[src/rtl/uart_pkg.sv]
`default_nettype none
// ============================================================================
// Module      : uart_pkg
// Description : Shared UART types and line-level constants (TX and RX).
// Revision    : 1.0 - initial release
// ============================================================================
package uart_pkg;

    typedef enum logic [2:0] {
        IDLE   = 3'd0,
        START  = 3'd1,
        DATA   = 3'd2,
        PARITY = 3'd3,
        STOP   = 3'd4
    } tx_state_e;

    localparam logic START_BIT = 1'b0;
    localparam logic STOP_BIT  = 1'b1;
    localparam logic PAR_EVEN  = 1'b0;
    localparam logic PAR_ODD   = 1'b1;

endpackage
`default_nettype wire

[src/rtl/uart_tx_parity.sv]
`default_nettype none
// ============================================================================
// Module      : uart_tx_parity
// Description : Combinational parity bit over the latched transmit byte.
// Revision    : 1.0 - initial release
// ============================================================================
module uart_tx_parity
    import uart_pkg::*;
#(
    parameter int DATA_WIDTH = 8
) (
    input  logic [DATA_WIDTH-1:0] i_data,
    input  logic                  i_par_typ,
    output logic                  o_parity
);

    logic w_xor;

    assign w_xor    = ^i_data;
    assign o_parity = (i_par_typ == PAR_ODD) ? ~w_xor : w_xor;

endmodule
`default_nettype wire

[src/rtl/uart_tx.sv]
`default_nettype none
// ============================================================================
// Module      : uart_tx
// Description : UART serialiser: start, LSB-first data, optional parity, stop.
// Revision    : 1.0 - initial release
// ============================================================================
module uart_tx
    import uart_pkg::*;
#(
    parameter int DATA_WIDTH     = 8,
    parameter int PRESCALE_WIDTH = 6
) (
    input  logic                      clk,
    input  logic                      rst,
    input  logic [DATA_WIDTH-1:0]     P_DATA,
    input  logic                      DATA_VALID,
    input  logic                      PAR_EN,
    input  logic                      PAR_TYP,
    input  logic [PRESCALE_WIDTH-1:0] Prescale,
    output logic                      TX_OUT,
    output logic                      Busy
);

    localparam int c_BIT_IDX_W = (DATA_WIDTH > 1) ? $clog2(DATA_WIDTH) : 1;
    localparam logic [c_BIT_IDX_W-1:0] c_LAST_BIT = c_BIT_IDX_W'(DATA_WIDTH - 1);

    tx_state_e                 r_state, w_state_next;
    logic [PRESCALE_WIDTH-1:0] r_cnt, w_cnt_next;
    logic [PRESCALE_WIDTH-1:0] r_prescale, w_prescale_next;
    logic [c_BIT_IDX_W-1:0]    r_bit_idx, w_bit_idx_next, w_bit_idx_inc;
    logic [DATA_WIDTH-1:0]     r_data, w_data_next;
    logic                      r_par_en, w_par_en_next;
    logic                      r_par_typ, w_par_typ_next;
    logic                      r_tx_out, w_tx_out_next;
    logic                      r_busy, w_busy_next;
    logic                      w_bit_done;
    logic                      w_parity;

    uart_tx_parity #(
        .DATA_WIDTH (DATA_WIDTH)
    ) u_parity (
        .i_data    (r_data),
        .i_par_typ (r_par_typ),
        .o_parity  (w_parity)
    );

    assign w_bit_done    = (r_cnt == (r_prescale - PRESCALE_WIDTH'(1)));
    assign w_bit_idx_inc = r_bit_idx + c_BIT_IDX_W'(1);

    // Outputs are registered, so each transition loads the level of the state being entered.
    always_comb begin
        w_state_next    = r_state;
        w_cnt_next      = w_bit_done ? '0 : r_cnt + PRESCALE_WIDTH'(1);
        w_prescale_next = r_prescale;
        w_bit_idx_next  = r_bit_idx;
        w_data_next     = r_data;
        w_par_en_next   = r_par_en;
        w_par_typ_next  = r_par_typ;
        w_tx_out_next   = r_tx_out;
        w_busy_next     = r_busy;

        case (r_state)
            IDLE: begin
                w_cnt_next    = '0;
                w_tx_out_next = STOP_BIT;
                w_busy_next   = 1'b0;
                if (DATA_VALID) begin
                    w_data_next     = P_DATA;
                    w_par_en_next   = PAR_EN;
                    w_par_typ_next  = PAR_TYP;
                    w_prescale_next = (Prescale == '0) ? PRESCALE_WIDTH'(1) : Prescale;
                    w_bit_idx_next  = '0;
                    w_state_next    = START;
                    w_tx_out_next   = START_BIT;
                    w_busy_next     = 1'b1;
                end
            end
            START: begin
                if (w_bit_done) begin
                    w_state_next  = DATA;
                    w_tx_out_next = r_data[0];
                end
            end
            DATA: begin
                if (w_bit_done) begin
                    if (r_bit_idx == c_LAST_BIT) begin
                        w_state_next  = r_par_en ? PARITY : STOP;
                        w_tx_out_next = r_par_en ? w_parity : STOP_BIT;
                    end else begin
                        w_bit_idx_next = w_bit_idx_inc;
                        w_tx_out_next  = r_data[w_bit_idx_inc];
                    end
                end
            end
            PARITY: begin
                if (w_bit_done) begin
                    w_state_next  = STOP;
                    w_tx_out_next = STOP_BIT;
                end
            end
            STOP: begin
                if (w_bit_done) begin
                    w_state_next  = IDLE;
                    w_tx_out_next = STOP_BIT;
                    w_busy_next   = 1'b0;
                end
            end
            default: begin
                w_state_next  = IDLE;
                w_cnt_next    = '0;
                w_tx_out_next = STOP_BIT;
                w_busy_next   = 1'b0;
            end
        endcase
    end

    always_ff @(posedge clk or negedge rst) begin
        if (!rst) begin
            r_state    <= IDLE;
            r_cnt      <= '0;
            r_prescale <= PRESCALE_WIDTH'(1);
            r_bit_idx  <= '0;
            r_data     <= '0;
            r_par_en   <= 1'b0;
            r_par_typ  <= 1'b0;
            r_tx_out   <= STOP_BIT;
            r_busy     <= 1'b0;
        end else begin
            r_state    <= w_state_next;
            r_cnt      <= w_cnt_next;
            r_prescale <= w_prescale_next;
            r_bit_idx  <= w_bit_idx_next;
            r_data     <= w_data_next;
            r_par_en   <= w_par_en_next;
            r_par_typ  <= w_par_typ_next;
            r_tx_out   <= w_tx_out_next;
            r_busy     <= w_busy_next;
        end
    end

    assign TX_OUT = r_tx_out;
    assign Busy   = r_busy;

endmodule
`default_nettype wire

[config.mk]
export PLATFORM = asap7
export DESIGN_NAME = uart_tx
export DESIGN_NICKNAME = d
export VERILOG_FILES = /design/src/rtl/uart_pkg.sv /design/src/rtl/uart_tx_parity.sv /design/src/rtl/uart_tx.sv
export SDC_FILE = /design/constraint.sdc
export NUM_CORES = 1
export LEC_CHECK = 0
export BUFFER_PORTS_ARGS = -buffer_cell BUFx4_ASAP7_75t_R
export CAP_MARGIN = 20
export CELL_PAD_IN_SITES_DETAIL_PLACEMENT = 0
export CELL_PAD_IN_SITES_GLOBAL_PLACEMENT = 1
export CORE_MARGIN = 1
export CORE_UTILIZATION = 51
export CORNER = TC
export CTS_CLUSTER_SIZE = 16
export DETAILED_ROUTE_END_ITERATION = 16
export GPL_ROUTABILITY_DRIVEN = 1
export HOLD_SLACK_MARGIN = 15.0
export PLACE_DENSITY_LB_ADDON = 0.1
export SLEW_MARGIN = 25
export SYNTH_ARGS = -nofsm -noshare
export SYNTH_HDL_FRONTEND = slang
export SYNTH_HIERARCHICAL = 1
export SYNTH_MINIMUM_KEEP_SIZE = 0
export SYNTH_SLANG_ARGS = --single-unit
[constraint.sdc]
# times in ps, capacitances in fF
create_clock -name clk -period 640 [get_ports clk]
set_input_delay 32 -clock clk [delete_from_list [all_inputs] [get_ports clk]]
set_output_delay 32 -clock clk [all_outputs]
set_load 2 [all_outputs]
# Word-level counts from Yosys, hierarchy flattened

Cells that the tools add are included.

Order comparisons: 1
Reduce and logical (&&, ||, !) cells: 12
Mux-type cells: 28
Add/sub/neg operators: 3
Eq/ne operators: 14
Bitwise logic cells: 2

Operators by type and width:

| cell                                                                  | number |
|---|---|
| 3-bit two-way mux                                                     | 10 |
| 6-bit two-way mux                                                     | 3 |
| 3-bit case mux with 5 select lines                                    | 1 |
| 2-bit != test (second input constant)                                 | 7 |
| 1-bit two-way mux                                                     | 10 |
| 8-bit parity                                                          | 1 |
| 6-bit by 1-bit adder with 6-bit output (second input constant)        | 1 |
| 3-bit by 2-bit == test with 1-bit output (second input constant)      | 2 |
| 3-bit == test (second input constant)                                 | 2 |
| 6-bit == test                                                         | 1 |
| 6-bit logical NOT                                                     | 1 |
| 3-bit case mux with 2 select lines                                    | 1 |
| 6-bit AND reduction                                                   | 1 |
| 6-bit by 1-bit subtractor with 6-bit output (second input constant)   | 1 |
| 3-bit by 4-bit < comparator with 1-bit output (second input constant) | 1 |
| 1-bit case mux with 4 select lines                                    | 1 |
| 2-bit AND reduction                                                   | 2 |
| 4-bit AND reduction                                                   | 1 |
| 4-bit OR reduction                                                    | 1 |
| 3-bit by 1-bit adder with 3-bit output (second input constant)        | 1 |
| 1-bit binary-select mux with 3-bit select                             | 1 |
| 3-bit by 1-bit == test with 1-bit output (second input constant)      | 1 |
| 3-bit logical NOT                                                     | 1 |
| 1-bit case mux with 3 select lines                                    | 1 |
| other kinds (6)                                                       | 7 |

Input bits: 19
Output and inout bits: 2
Bits in registers: 30
Logic and storage cells: 69

# Depth between registers and ports, before layout

Gate-level depths: netlist of the first run.

Depth after elaboration: 7
Mapped depth: 10
Mapped depth without buffers: 10

# Cells and area by module

Netlist of the first run, hierarchy kept.

By module, submodules not included:

| module         | times used | sequential area each (µm²) | cells each | area an instance (µm²) |
|---|---|---|---|---|
| uart_tx        | 1          | 11.372                     | 181        | 24.990 |
| uart_tx_parity | 1          | 0.000                      | 8          | 1.327 |

# Least setup slack after synthesis of the first run

OpenSTA, ideal clock, no wires.

Path type: register to register
Start point: register r_data[2]
End point: register r_tx_out, in the netlist TX_OUT
Stages on the path, launching flop included: 11
Data required time: 613.8 ps
Setup time: 26.2 ps
Arrival time: 279.7 ps
Clock period less this slack: 305.9 ps
Path buffers: 0
Setup slack: 334.1 ps
Cells stage by stage: DFFASRHQNx1 -> INVx1 -> XNOR2x2 -> XNOR2x1 -> XNOR2x1 -> XNOR2x1 -> OR2x2 -> OAI21x1 -> OR3x1 -> OA211x2 -> AOI21x1

Longest elaborated chain between the ends: 7
Elaborated cells between the ends (all ways): 9
Classes of those cells: 7 x mux; 1 x bitwise; 1 x reduce/logical

Ends and longest elaborated chain:

| what                                 | line                 | text |
|---|---|---|
| start: declaration                   | uart_tx.sv:31        | `logic [DATA_WIDTH-1:0] r_data, w_data_next;` |
| start signal: assignment             | uart_tx.sv:133       | `r_data <= w_data_next;` |
| 8-bit parity *                       | uart_tx_parity.sv:19 | `assign w_xor = ^i_data;` |
| 1-bit inverter                       | uart_tx_parity.sv:20 | `assign o_parity = (i_par_typ == PAR_ODD) ? ~w_xor : w_xor;` |
| 1-bit two-way mux *                  | uart_tx_parity.sv:20 |  |
| named net w_parity                   | uart_tx.sv:37        | `logic w_parity;` |
| 1-bit two-way mux *                  | uart_tx.sv:88        | `w_tx_out_next = r_par_en ? w_parity : STOP_BIT;` |
| 1-bit two-way mux *                  | uart_tx.sv:86        | `if (r_bit_idx == c_LAST_BIT) begin` |
| 1-bit two-way mux *                  | uart_tx.sv:85        | `if (w_bit_done) begin` |
| 1-bit case mux with 4 select lines * | uart_tx.sv:62        | `case (r_state)` |
| end signal: assignment               | uart_tx.sv:136       | `r_tx_out <= w_tx_out_next;` |
| end: declaration                     | uart_tx.sv:34        | `logic r_tx_out, w_tx_out_next;` |

The timed path passes the listed nets; every way through them passes the cells marked *. The select of a mux whose other input is x is not followed.
A chain may end at the register's enable or synchronous reset.

# Final worst setup path of the first run

Start point: register r_cnt[3]
End point: register r_state[0]

Longest elaborated chain between the ends: 3
Elaborated cells between the ends (all ways): 6
Classes of those cells: 5 x eq/ne; 1 x reduce/logical

Ends and longest elaborated chain:

| what                            | line           | text |
|---|---|---|
| start: declaration              | uart_tx.sv:28  | `logic [PRESCALE_WIDTH-1:0] r_cnt, w_cnt_next;` |
| start signal: assignment        | uart_tx.sv:130 | `r_cnt <= w_cnt_next;` |
| 6-bit == test *                 | uart_tx.sv:47  | `assign w_bit_done = (r_cnt == (r_prescale - PRESCALE_WIDTH'(1)));` |
| 2-bit != test (no line)         | --             |  |
| 6-bit AND reduction (no line) * | --             |  |
| end signal: assignment          | uart_tx.sv:129 | `r_state <= w_state_next;` |
| end: declaration                | uart_tx.sv:27  | `tx_state_e r_state, w_state_next;` |

Mark *: on every way between the ends. The rest lies on a longest branch, timed or not.

==> metrics.md, run 1 <==
| Metric | Value |
|---|---|
| Ys flop type | `DFFASRHQNx1` |
| Flops & latches, synth | `30` |
| Worst r2r dst | `r_state[0]` |
| Drt wl/cell | `1.61 um` |
| Hold crit path type | `input port to register` |
| All-Layer GR Usage | `7.33%` |
| Clock transition at path regs | `28 ps` |
| Status | `complete, no violations` |
| CP max stage cell | `DFFASRHQNx1` |
| Min-delay src | `P_DATA[0]` |
| DRT Wirelength | `477 um` |
| Share of cells above drive strength 1 | `30.2%` |
| Area delta synth->final | `20.3%` |
| PostCTS Resize Cnt | `0` |
| Cell taking the most area after synthesis | `DFFASRHQNx1` |
| Post-Syn Area | `26.3 um^2` |
| Number of global-route vias before repair | `1,768` |
| Starting density of the core | `52.6%` |
| Vias/cell | `6.08` |
| Hold EP | `r_data[0]` |
| Routing usage on M4 | `2.54%` |
| Reg2reg start | `r_cnt[3]` |
| Final worst-path cycle share | `49.3%` |
| Leakage Power | `27.4 nW` |
| IO Pins | `21` |
| Latest clock arrival within the worst-skew pair | `49 ps` |
| Xor/xnor cell area share of the yosys netlist | `10.0%` |
| Crit end category | `register` |
| CTS tree | `done` |
| CTS buffer count | `5` |
| Final Max Slew Viols | `0` |
| Fill cell count | `290` |
| ANT cells | `0` |
| CTS Buffer Depth | `2` |
| Port-buffer cells | `20` |
| CTS root buf | `BUFx2` |
| Syn_area_per_cell | `0.139 um^2` |
| M3 Resource Use GR | `15.9%` |
| Worst-path fanout max | `7` |
| Reg2reg path depth | `6` |
| Minimum clock period | `315 ps` |
| Drt pass-1 iters | `4` |
| DR DRC count | `0` |
| DRT iter0 DRCs | `25` |
| Max_cap viols | `0` |
| Largest cells by area after synthesis | `DFFASRHQNx1 (43%), AND3x1 (6.0%), AO21x1 (6.0%), INVx1 (4.0%), XOR2x2 (3.7%)` |
| FP Rows | `26` |
| Die height | `9.18 um` |
| CP Class | `register to register` |
| Compound-gate portion of the synthesized area | `17.1%` |
| Crit path cell chain | `XNOR2x1 -> OR4x1 -> AO32x1 -> AOI21x1 -> AND5x1 -> OR3x1` |
| Max rail drop VDD | `580 uV` |
| Worst Path Required | `673 ps` |
| Net count, final | `264` |
| Synth async-reset ratio | `100%` |
| H-tree levels | `2` |
| FF-to-FF setup slack | `325 ps` |
| Adder-Cell Fraction of Synth Area | `0%` |
| Routability cong. | `0.516` |
| HPWL Detailed | `353 um` |
| RSZ-0062 raised after global routing | `false` |
| Post-Synthesis Cells | `189` |
| Setup TNS | `0 ps` |
| Final hold violations | `0` |
| Largest family of logic cells by synthesized area | `simple AND/OR/NAND/NOR gates` |
| Remaining antenna violation count | `0` |
| Crit path DAT | `348 ps` |
| Clk_skew | `4.22 ps` |
| Largest incremental delay on the critical path | `86 ps` |
| Top-count cell post-synth | `DFFASRHQNx1` |
| Largest net degree at the start of global routing | `29` |
| Post-synthesis sequential area ratio | `43.2%` |
| Synth cell count leaders | `DFFASRHQNx1 (30), INVx1 (24), AND3x1 (18), AO21x1 (18)` |
| GR Util M2 | `15.0%` |
| Slew @ Worst Pin | `124 ps` |
| Fmax | `3.17 GHz` |
| Hold WS | `18.5 ps` |
| Placeable Area | `50.0 um^2` |
| Syn. warnings | `33` |
| Die area | `84.3 um^2` |
| Netlist cell types | `28` |
| Crit start category | `register` |
| Die W | `9.18 um` |
| First-pass GRT wire length | `794 um` |
| Hold-critical path depth | `3` |
| Synth top area share | `43.2%` |
| Final Setup Violations | `0` |
| Via count | `1,805` |
| GR peak layer | `M3` |
| Gr ovfl total | `0` |
| Simple-Gate Fraction of Synth Area | `23.3%` |
| Cell Pwr Density | `2260 mW/mm^2` |
| Relative slew slack | `61.1%` |
| Clk sinks | `30` |
-- area by class of cell --
cell class              count  area (um^2)  area share, %
tie cells                  30         1.31           4.15
well taps                  52         1.52           4.79
flip-flops and latches     30         11.4           35.9
multi-input cells         126         13.3           41.9
inverters                  24         1.05           3.32
clock buffers               7        0.510           1.61
repair buffers             28         2.62           8.29
-- power by group --
group          internal, mW  switching [mW]
logic               0.00321         0.00361
clock network        0.0110          0.0176
registers            0.0362               0
total                0.0504          0.0212
-- layout by cell type (no fill, tap or decap), drive strengths merged, types with 2 or more instances in the layout --
cell type / instances
OA211: 4
NAND3: 2
NAND2: 8
NOR2: 9
INV: 24
OR2: 5
OR3: 9
XOR2: 6
AOI21: 4
OAI21: 4
AO21: 19
AND2: 7
OA21: 9
AO32: 3
DFFASRHQN: 30
BUF: 35
TIEHI: 30
AND4: 2
OR4: 3
XNOR2: 10
AND3: 18
-- per-layer routing --
metal	up-vias	wire length, um	share of wire, %
M1	708	-	-
M2	991	177	37
M3	91	248	52
M4	15	39	8.2
M5	0	10	2.1
M6	0	0	0
M7	-	0	0
-- critical path: cells and delay by family, from the launching register on --
| family | cells | cell delay (ps) |
|---|---|---|
| compound gates | 2 | 69 |
| xor+xnor | 1 | 37 |
| flops | 1 | 86 |
| simple gates | 3 | 107 |
-- metrics by stage --
| stage | worst slack, ps | power, mW | utilization [%] | cell area, um^2 | std cells |
|---|---|---|---|---|---|
| global placement | 329 | 0.0433 | 61.1 | 30.6 | 282 |
| detailed placement | 324 | 0.0433 | 61.1 | 30.6 | 282 |
| global route | 315 | 0.0739 | 63.3 | 31.7 | 297 |
| finish | 325 | 0.0716 | 63.3 | 31.7 | 297 |
| floorplan | 334 | 0.0391 | - | 27.6 | 218 |
| CTS | 325 | 0.0718 | 63.3 | 31.7 | 297 |
-- repair_timing --
action | CTS | global route
setup buffers | 0 | 0
hold buffers | 8 | 0
endpoints found under the hold margin | 34 | 0
-- worst max path at each step --
stage	cells past startpoint	from	end
global route	6	r_cnt[3]	r_state[0]
finish	6	r_cnt[3]	r_state[0]
global placement	10	r_data[2]	TX_OUT
detailed placement	10	r_data[3]	TX_OUT
CTS	6	r_cnt[3]	r_state[0]
floorplan	10	r_data[2]	TX_OUT
-- flip-flops by register name (all words and copies together), names as in the netlist --
signal and flops:
TX_OUT 1, r_state 3, Busy 1, r_par_typ 1, r_cnt 6, r_data 8, r_par_en 1, r_bit_idx 3
r_prescale 6
-- logic make-up (layout without fill, tap and decap cells) --
logic type | count (synthesis) | in the layout
buffers and inverters | 32 | 59
xor gates and xnor gates | 16 | 16
DFF | 30 | 30
and+or+nand+nor | 66 | 66
AOI/OAI and AO/OA | 44 | 44
other | 1 | 30
(Power assumes the default switching activity.)
==> run 2, diff against run 1 <==
--- a/config.mk
+++ b/config.mk
@@ -10,7 +10,7 @@
 export CELL_PAD_IN_SITES_DETAIL_PLACEMENT = 0
 export CELL_PAD_IN_SITES_GLOBAL_PLACEMENT = 1
 export CORE_MARGIN = 1
-export CORE_UTILIZATION = 51
+export CORE_UTILIZATION = 43
 export CORNER = TC
 export CTS_CLUSTER_SIZE = 16
 export DETAILED_ROUTE_END_ITERATION = 16
==> constraint.sdc (replaced) <==
# times in ps, capacitances in fF
create_clock -name clk -period 270 [get_ports clk]
set_input_delay 13.5 -clock clk [delete_from_list [all_inputs] [get_ports clk]]
set_output_delay 13.5 -clock clk [all_outputs]
set_load 2 [all_outputs]
==> metrics.md, run 2 (synthesized netlist as in run 1, its figures left out) <==
| Metric | Value |
|---|---|
| Fraction of power spent switching nets | `27.1% (-2.4 points)` |
| Worst Path Required | `301 ps (-371 ps)` |
| Cell Pwr Density | `5430 mW/mm^2 (+140%)` |
| Crit path DAT | `348 ps (about the same)` |
| Final hold violations | `0 (unchanged)` |
| Most common cell after layout, fill and taps aside | `BUFx2` |
| Crit path cell chain | `INVx1 -> XNOR2x2 -> XNOR2x1 -> XNOR2x1 -> XNOR2x1 -> OR2x2 -> OAI21x1 -> OR3x1 -> OA211x2 -> AOI21x1` |
| First-pass GRT wire length | `873 um (+9.9%)` |
| Die W | `9.82 um (+7.0%)` |
| Final Setup Violations | `14 (+14)` |
| Final Max Slew Viols | `0 (unchanged)` |
| M3 Wirelength | `270 um (+8.9%)` |
| Most used cell, CP | `XNOR2x1` |
| Crit start category | `register` |
| FP Rows | `28 (+7.7%)` |
| Starting density of the core | `44.8% (-7.8 points)` |
| Share of power burned in the clock network | `46.9% (+7.0 points)` |
| WP buf/inv | `1 (+1)` |
| Fin area | `37.2 um^2 (+18%)` |
| Dpl cell area | `33.2 um^2 (+8.6%)` |
| Worst-path fanout max | `2 (-5)` |
| Top Layer Used | `M5` |
| DRT iter0 DRCs | `41 (+64%)` |
| Final Power | `0.202 mW (+180%)` |
| CP max stage cell | `DFFASRHQNx1` |
| Placeable Area | `58.8 um^2 (+17%)` |
| Fill cell count | `319 (+10%)` |
| Net count, final | `326 (+23%)` |
| CTS Buffer Depth | `2 (unchanged)` |
| RSZ-0062 raised after global routing | `true` |
| CP Class | `register to register` |
| Relative slew slack | `58.1% (-3.0 points)` |
| Clk sinks | `30 (unchanged)` |
| Drt pass-1 iters | `4 (unchanged)` |
| Minimum clock period | `316 ps (+0.677 ps)` |
| Share of cells above drive strength 1 | `44.6% (+14 points)` |
| Number of global-route vias before repair | `2,015 (+14%)` |
| DRT Wirelength | `514 um (+7.8%)` |
| CTS root buf | `BUFx2` |
| Fmax | `3.16 GHz (-0.21%)` |
| H-tree levels | `2 (unchanged)` |
| Leakage Power | `37.4 nW (+37%)` |
| Routability cong. | `0.540 (+4.5%)` |
| Latest clock arrival within the worst-skew pair | `50 ps (+2 ps)` |
| Largest net degree at the start of global routing | `31 (+6.9%)` |
| CTS buffer count | `5 (unchanged)` |
| HPWL Detailed | `375 um (+6.4%)` |
| Clk_skew | `5.06 ps (+0.841 ps)` |
| Hold crit path type | `input port to async pin` |
| Status | `finished with violations` |
| Pre-CTS WS | `-43.6 ps (-368 ps)` |
| Max rail drop VDD | `1700 uV (+190%)` |
| IO Pins | `21 (unchanged)` |
| Gr ovfl total | `0 (unchanged)` |
| Family with the most delay on the worst path | `XOR/XNOR gates` |
| Failing checks | `setup timing` |
| Area delta synth->final | `41.4%` |
| Via count | `2,087 (+16%)` |
| Final worst-path cycle share | `117% (+68 points)` |
| ANT cells | `0 (unchanged)` |
| Routed wl M4 | `28 um (-28%)` |
| Vias/cell | `5.75 (-5.4%)` |
| Int Pwr | `0.147 mW (+190%)` |
| Biggest regs | `r_data x8, r_cnt x6, r_prescale x6` |
| Die height | `9.82 um (+7.0%)` |
| Gate power share | `10.7% (+1.1 points)` |
| Clock transition at path regs | `31 ps (+2 ps)` |
| Setup TNS | `-444 ps (-444 ps)` |
| Biggest register | `r_data` |
| Slew @ Worst Pin | `134 ps (+9.58 ps)` |
| Remaining antenna violation count | `0 (unchanged)` |
| Die area | `96.5 um^2 (+14%)` |
| Final setup margin | `-46.1 ps (-371 ps)` |
| DR DRC count | `0 (unchanged)` |
| Final core occ | `63.3% (about the same)` |
| Largest incremental delay on the critical path | `66 ps (-20 ps)` |
| CTS tree | `done` |
| Sw power | `0.0549 mW (+160%)` |
| Port-buffer cells | `20 (unchanged)` |
| Max_cap viols | `0 (unchanged)` |
| All-Layer GR Usage | `6.93% (-0.40 points)` |
| Drt wl/cell | `1.42 um (-12%)` |
| Crit end category | `register` |
| Max FFs per register | `8 (unchanged)` |
| Seq pwr share | `42.4% (-8.1 points)` |
| M2 Routed Length | `200 um (+13%)` |
| Commonest cells after routing, fill and taps aside | `BUFx2 (45), DFFASRHQNx1 (30), TIEHIx1 (30)` |
[run 2: changes by cell type in the layout (fill, tap and decap cells not counted)]
cell    delta
BUFx10     +2
BUFx2     +30
BUFx3     +27
BUFx6f     +3
NOR2x1     -1
NOR2x2     +1
[run 2: worst paths after layout]
kind	from	end	slack (ps)	cells past startpoint
hold / removal	rst	r_cnt[1]	20	3
hold reg to reg	TX_OUT	TX_OUT	57	1
max in group asynchronous	rst	TX_OUT	185	3
setup / recovery	r_data[2]	TX_OUT	-46	10
min in group clk	Prescale[1]	r_prescale[1]	21	4
setup reg to reg	r_data[2]	TX_OUT	-46	10
[run 2: tightest hold or removal path: cells and delay by family]
kind,cells,cell delay [ps]
buf+inv,3,96
[run 2: power groups by stage]
stage / Clock [mW] / Combinational, mW / Sequential, mW
after floorplan: 0 / 0.00397 / 0.0887
after global placement: 0 / 0.0139 / 0.0887
after detailed placement: 0 / 0.0141 / 0.0887
after CTS: 0.0952 / 0.0214 / 0.0857
after global routing: 0.0987 / 0.0229 / 0.0856
final: 0.0948 / 0.0217 / 0.0857
[run 2: metrics by stage]
step	cells	hold WS (ps)
floorplan	218	-13.2
global placement	312	30.6
detailed placement	312	30.6
CTS	363	19.7
global route	363	17.5
finish	363	20.0
[run 2: area by class of cell]
cell class | count | area, um^2 | share of cell area, %
multi-input combinational | 126 | 13.3 | 35.8
sequential | 30 | 11.4 | 30.6
timing repair buffer | 90 | 7.76 | 20.8
tap | 56 | 1.63 | 4.39
tie | 30 | 1.31 | 3.53
inverter | 24 | 1.05 | 2.82
clock buffer | 7 | 0.773 | 2.08
[run 2: metal layers]
| layer | global-route usage, % | up-vias |
|---|---|---|
| M7 | 0 | - |
| M6 | 0 | 0 |
| M5 | 2.12 | 0 |
| M4 | 2.25 | 14 |
| M3 | 14.7 | 78 |
| M2 | 14.5 | 1164 |
| M1 | - | 831 |
[run 2: what timing repair did]
item,in CTS,in global routing
resized for setup,0,0
endpoints found under the hold margin,46,0
hold buffers,40,0
pin swaps,18,7
setup endpoints to repair,14,14
setup buffers,4,0
==> run 3, diff against run 2 <==
--- a/config.mk
+++ b/config.mk
@@ -5,15 +5,15 @@
 export SDC_FILE = /design/constraint.sdc
 export NUM_CORES = 1
 export LEC_CHECK = 0
-export BUFFER_PORTS_ARGS = -buffer_cell BUFx4_ASAP7_75t_R
 export CAP_MARGIN = 20
 export CELL_PAD_IN_SITES_DETAIL_PLACEMENT = 0
 export CELL_PAD_IN_SITES_GLOBAL_PLACEMENT = 1
 export CORE_MARGIN = 1
-export CORE_UTILIZATION = 43
+export CORE_UTILIZATION = 45
 export CORNER = TC
 export CTS_CLUSTER_SIZE = 16
 export DETAILED_ROUTE_END_ITERATION = 16
+export DONT_BUFFER_PORTS = 1
 export GPL_ROUTABILITY_DRIVEN = 1
 export HOLD_SLACK_MARGIN = 15.0
 export PLACE_DENSITY_LB_ADDON = 0.1
==> metrics.md, run 3 (synthesized netlist as in run 1, its figures left out) <==
| Metric | Value |
|---|---|
| Final core occ | `63.8% (+0.44 points)` |
| Vias/cell | `5.75 (about the same)` |
| Non-filler cells, final | `364 (+0.28%)` |
| Commonest cells after routing, fill and taps aside | `BUFx2 (66), DFFASRHQNx1 (30), TIEHIx1 (30)` |
| CTS Buffer Depth | `2 (unchanged)` |
| Final setup margin | `-49.5 ps (-3.38 ps)` |
| Leakage Power | `37.2 nW (-0.73%)` |
| Net count, final | `326 (unchanged)` |
| All-Layer GR Usage | `7.93% (+0.99 points)` |
| CP Class | `register to register` |
| Biggest register | `r_data` |
| H-tree levels | `2 (unchanged)` |
| Hold EP | `r_bit_idx[2]` |
| Drt pass-1 iters | `4 (unchanged)` |
| FF-to-FF setup slack | `-50 ps (-3 ps)` |
| Share of power burned in the clock network | `48.9% (+2.0 points)` |
| Reg2reg start | `r_data[2]` |
| Die W | `9.65 um (-1.8%)` |
| Latest clock arrival within the worst-skew pair | `52 ps (about the same)` |
| Most common cell after layout, fill and taps aside | `BUFx2` |
| Crit end category | `register` |
| Crit start category | `register` |
| Fmax | `3.13 GHz (-1.1%)` |
| Starting density of the core | `45.7% (+0.95 points)` |
| Pre-CTS WS | `-45.7 ps (-2.08 ps)` |
| M2 Routed Length | `195 um (-2.5%)` |
| Hold-critical path depth | `3` |
| Final Setup Violations | `14 (unchanged)` |
| Remaining antenna violation count | `0 (unchanged)` |
| Min-delay src | `DATA_VALID` |
| Routed wl M4 | `44 um (+57%)` |
| Slew @ Worst Pin | `120 ps (-14.1 ps)` |
| Failing checks | `setup timing` |
| Minimum clock period | `320 ps (+3.38 ps)` |
| Seq pwr share | `43.1% (+0.7 points)` |
| Max FFs per register | `8 (unchanged)` |
| HPWL Detailed | `370 um (-1.4%)` |
| Die area | `93.1 um^2 (-3.6%)` |
| CTS buffer count | `5 (unchanged)` |
| Largest incremental delay on the critical path | `68 ps (+2 ps)` |
| Gate power share | `8.0% (-2.7 points)` |
| DRT iter0 DRCs | `18 (-56%)` |
| Drt wl/cell | `1.49 um (+5.2%)` |
| Reg2reg path depth | `10 (unchanged)` |
| Routability cong. | `0.517 (-4.2%)` |
| Int Pwr | `0.141 mW (-4.5%)` |
| CTS root buf | `BUFx2` |
| CP max stage cell | `DFFASRHQNx1` |
| CTS tree | `done` |
| Family with the most delay on the worst path | `XOR/XNOR gates` |
| RSZ-0062 raised after global routing | `true` |
| Register Area | `11.4 um^2 (unchanged)` |
| Share of cells above drive strength 1 | `45.5% (+0.83 points)` |
| M3 Wirelength | `284 um (+5.2%)` |
| Fraction of power spent switching nets | `29.2% (+2.0 points)` |
| Largest net degree at the start of global routing | `29 (-6.5%)` |
| Clock transition at path regs | `33 ps (+2 ps)` |
| WP buf/inv | `1 (unchanged)` |
| ANT cells | `0 (unchanged)` |
| Max rail drop VDD | `2270 uV (+34%)` |
| Number of global-route vias before repair | `2,077 (+3.1%)` |
| Final Max Slew Viols | `0 (unchanged)` |
| Cell Pwr Density | `5410 mW/mm^2 (-0.38%)` |
| Port-buffer cells | `0 (-100%)` |
| Most used cell, CP | `XNOR2x1` |
| Hold WS | `20.4 ps (+0.346 ps)` |
| Worst Path Required | `303 ps (+2 ps)` |
| Die height | `9.65 um (-1.8%)` |
| Status | `finished with violations` |
| FP Rows | `28 (unchanged)` |
| First-pass GRT wire length | `904 um (+3.6%)` |
| Worst r2r dst | `TX_OUT` |
| Fill cell count | `320 (+0.31%)` |
| Final worst-path cycle share | `118% (+1.3 points)` |
| Area occupied by multi-input gates | `13.4 um^2 (+0.55%)` |
| Worst-path fanout max | `2 (unchanged)` |
| Final Power | `0.199 mW (-1.8%)` |
| Clk sinks | `30 (unchanged)` |
| Via count | `2,093 (+0.29%)` |
| Final hold violations | `0 (unchanged)` |
| Crit path DAT | `353 ps (+5 ps)` |
| Hold crit path type | `input port to register` |
| Dpl cells | `290 (-7.1%)` |
| Placeable Area | `57.6 um^2 (-2.1%)` |
| Biggest regs | `r_data x8, r_cnt x6, r_prescale x6` |
| Gr ovfl total | `0 (unchanged)` |
| Relative slew slack | `62.5% (+4.4 points)` |
| Sw power | `0.0579 mW (+5.5%)` |
| Area delta synth->final | `39.4%` |
| DR DRC count | `0 (unchanged)` |
| Clk_skew | `5.28 ps (+0.219 ps)` |
| Max_cap viols | `0 (unchanged)` |
| DRT Wirelength | `542 um (+5.4%)` |
| Crit path cell chain | `INVx1 -> XNOR2x2 -> XNOR2x1 -> XNOR2x1 -> XNOR2x1 -> OR2x2 -> OAI21x1 -> OR3x1 -> OA211x2 -> AOI21x1` |
| IO Pins | `21 (unchanged)` |
run 3: cell types whose count changed in the layout (fill, tap and decap cells not counted), sizes merged:
cell	delta
INV	+1
run 3: power groups by stage:
stage,clock (mW),sequential [mW],combinational (mW)
after detailed placement,0,0.0887,0.00322
after floorplan,0,0.0887,0.00397
final,0.0970,0.0856,0.0159
after global placement,0,0.0887,0.00321
after CTS,0.0976,0.0856,0.0156
after global routing,0.101,0.0855,0.0169
run 3: worst max path at each step:
| stage | startpoint | slack [ps] | end | cells past startpoint |
|---|---|---|---|---|
| floorplan | r_data[3] | -33 | TX_OUT | 10 |
| global placement | r_data[3] | -38 | TX_OUT | 10 |
| detailed placement | r_data[2] | -46 | TX_OUT | 10 |
| global route | r_data[2] | -57 | TX_OUT | 10 |
| CTS | r_data[2] | -49 | TX_OUT | 10 |
| finish | r_data[2] | -50 | TX_OUT | 10 |
run 3: area by class of cell:
class	instances	area share [%]
inverter	24	2.86
sequential	30	31.0
timing repair buffer	90	19.3
clock buffer	7	2.03
tie	30	3.58
clock inverter	1	0.238
multi-input combinational	126	36.5
tap	56	4.45
run 3: tightest hold or removal path, delay by kind of cell:
family / cells / cell delay [ps]
buffers and inverters: 1 / 29
AO/OA/AOI/OAI: 1 / 25
AND/OR/NAND/NOR: 1 / 21
run 3: stage by stage:
stage | area, um^2 | TNS [ps]
CTS | 36.5 | -399
floorplan | 27.6 | -156
detailed placement | 30.9 | -324
finish | 36.7 | -392
global placement | 30.9 | -278
global route | 36.7 | -500
run 3: timing repair:
action                                  CTS  global route
endpoints found under the setup margin   14            20
pin swaps                                15             3
endpoints found under the hold margin    51             0
gates resized for setup                   0             2
setup buffers                             3             2
hold buffers                             61             0
run 3: metal layers:
metal  share of wire, %  global-route usage, %
M7                    0                      0
M6                    0                      0
M5                  3.1                   2.41
M4                  8.1                   2.49
M3                   52                   17.2
M2                   36                   16.3
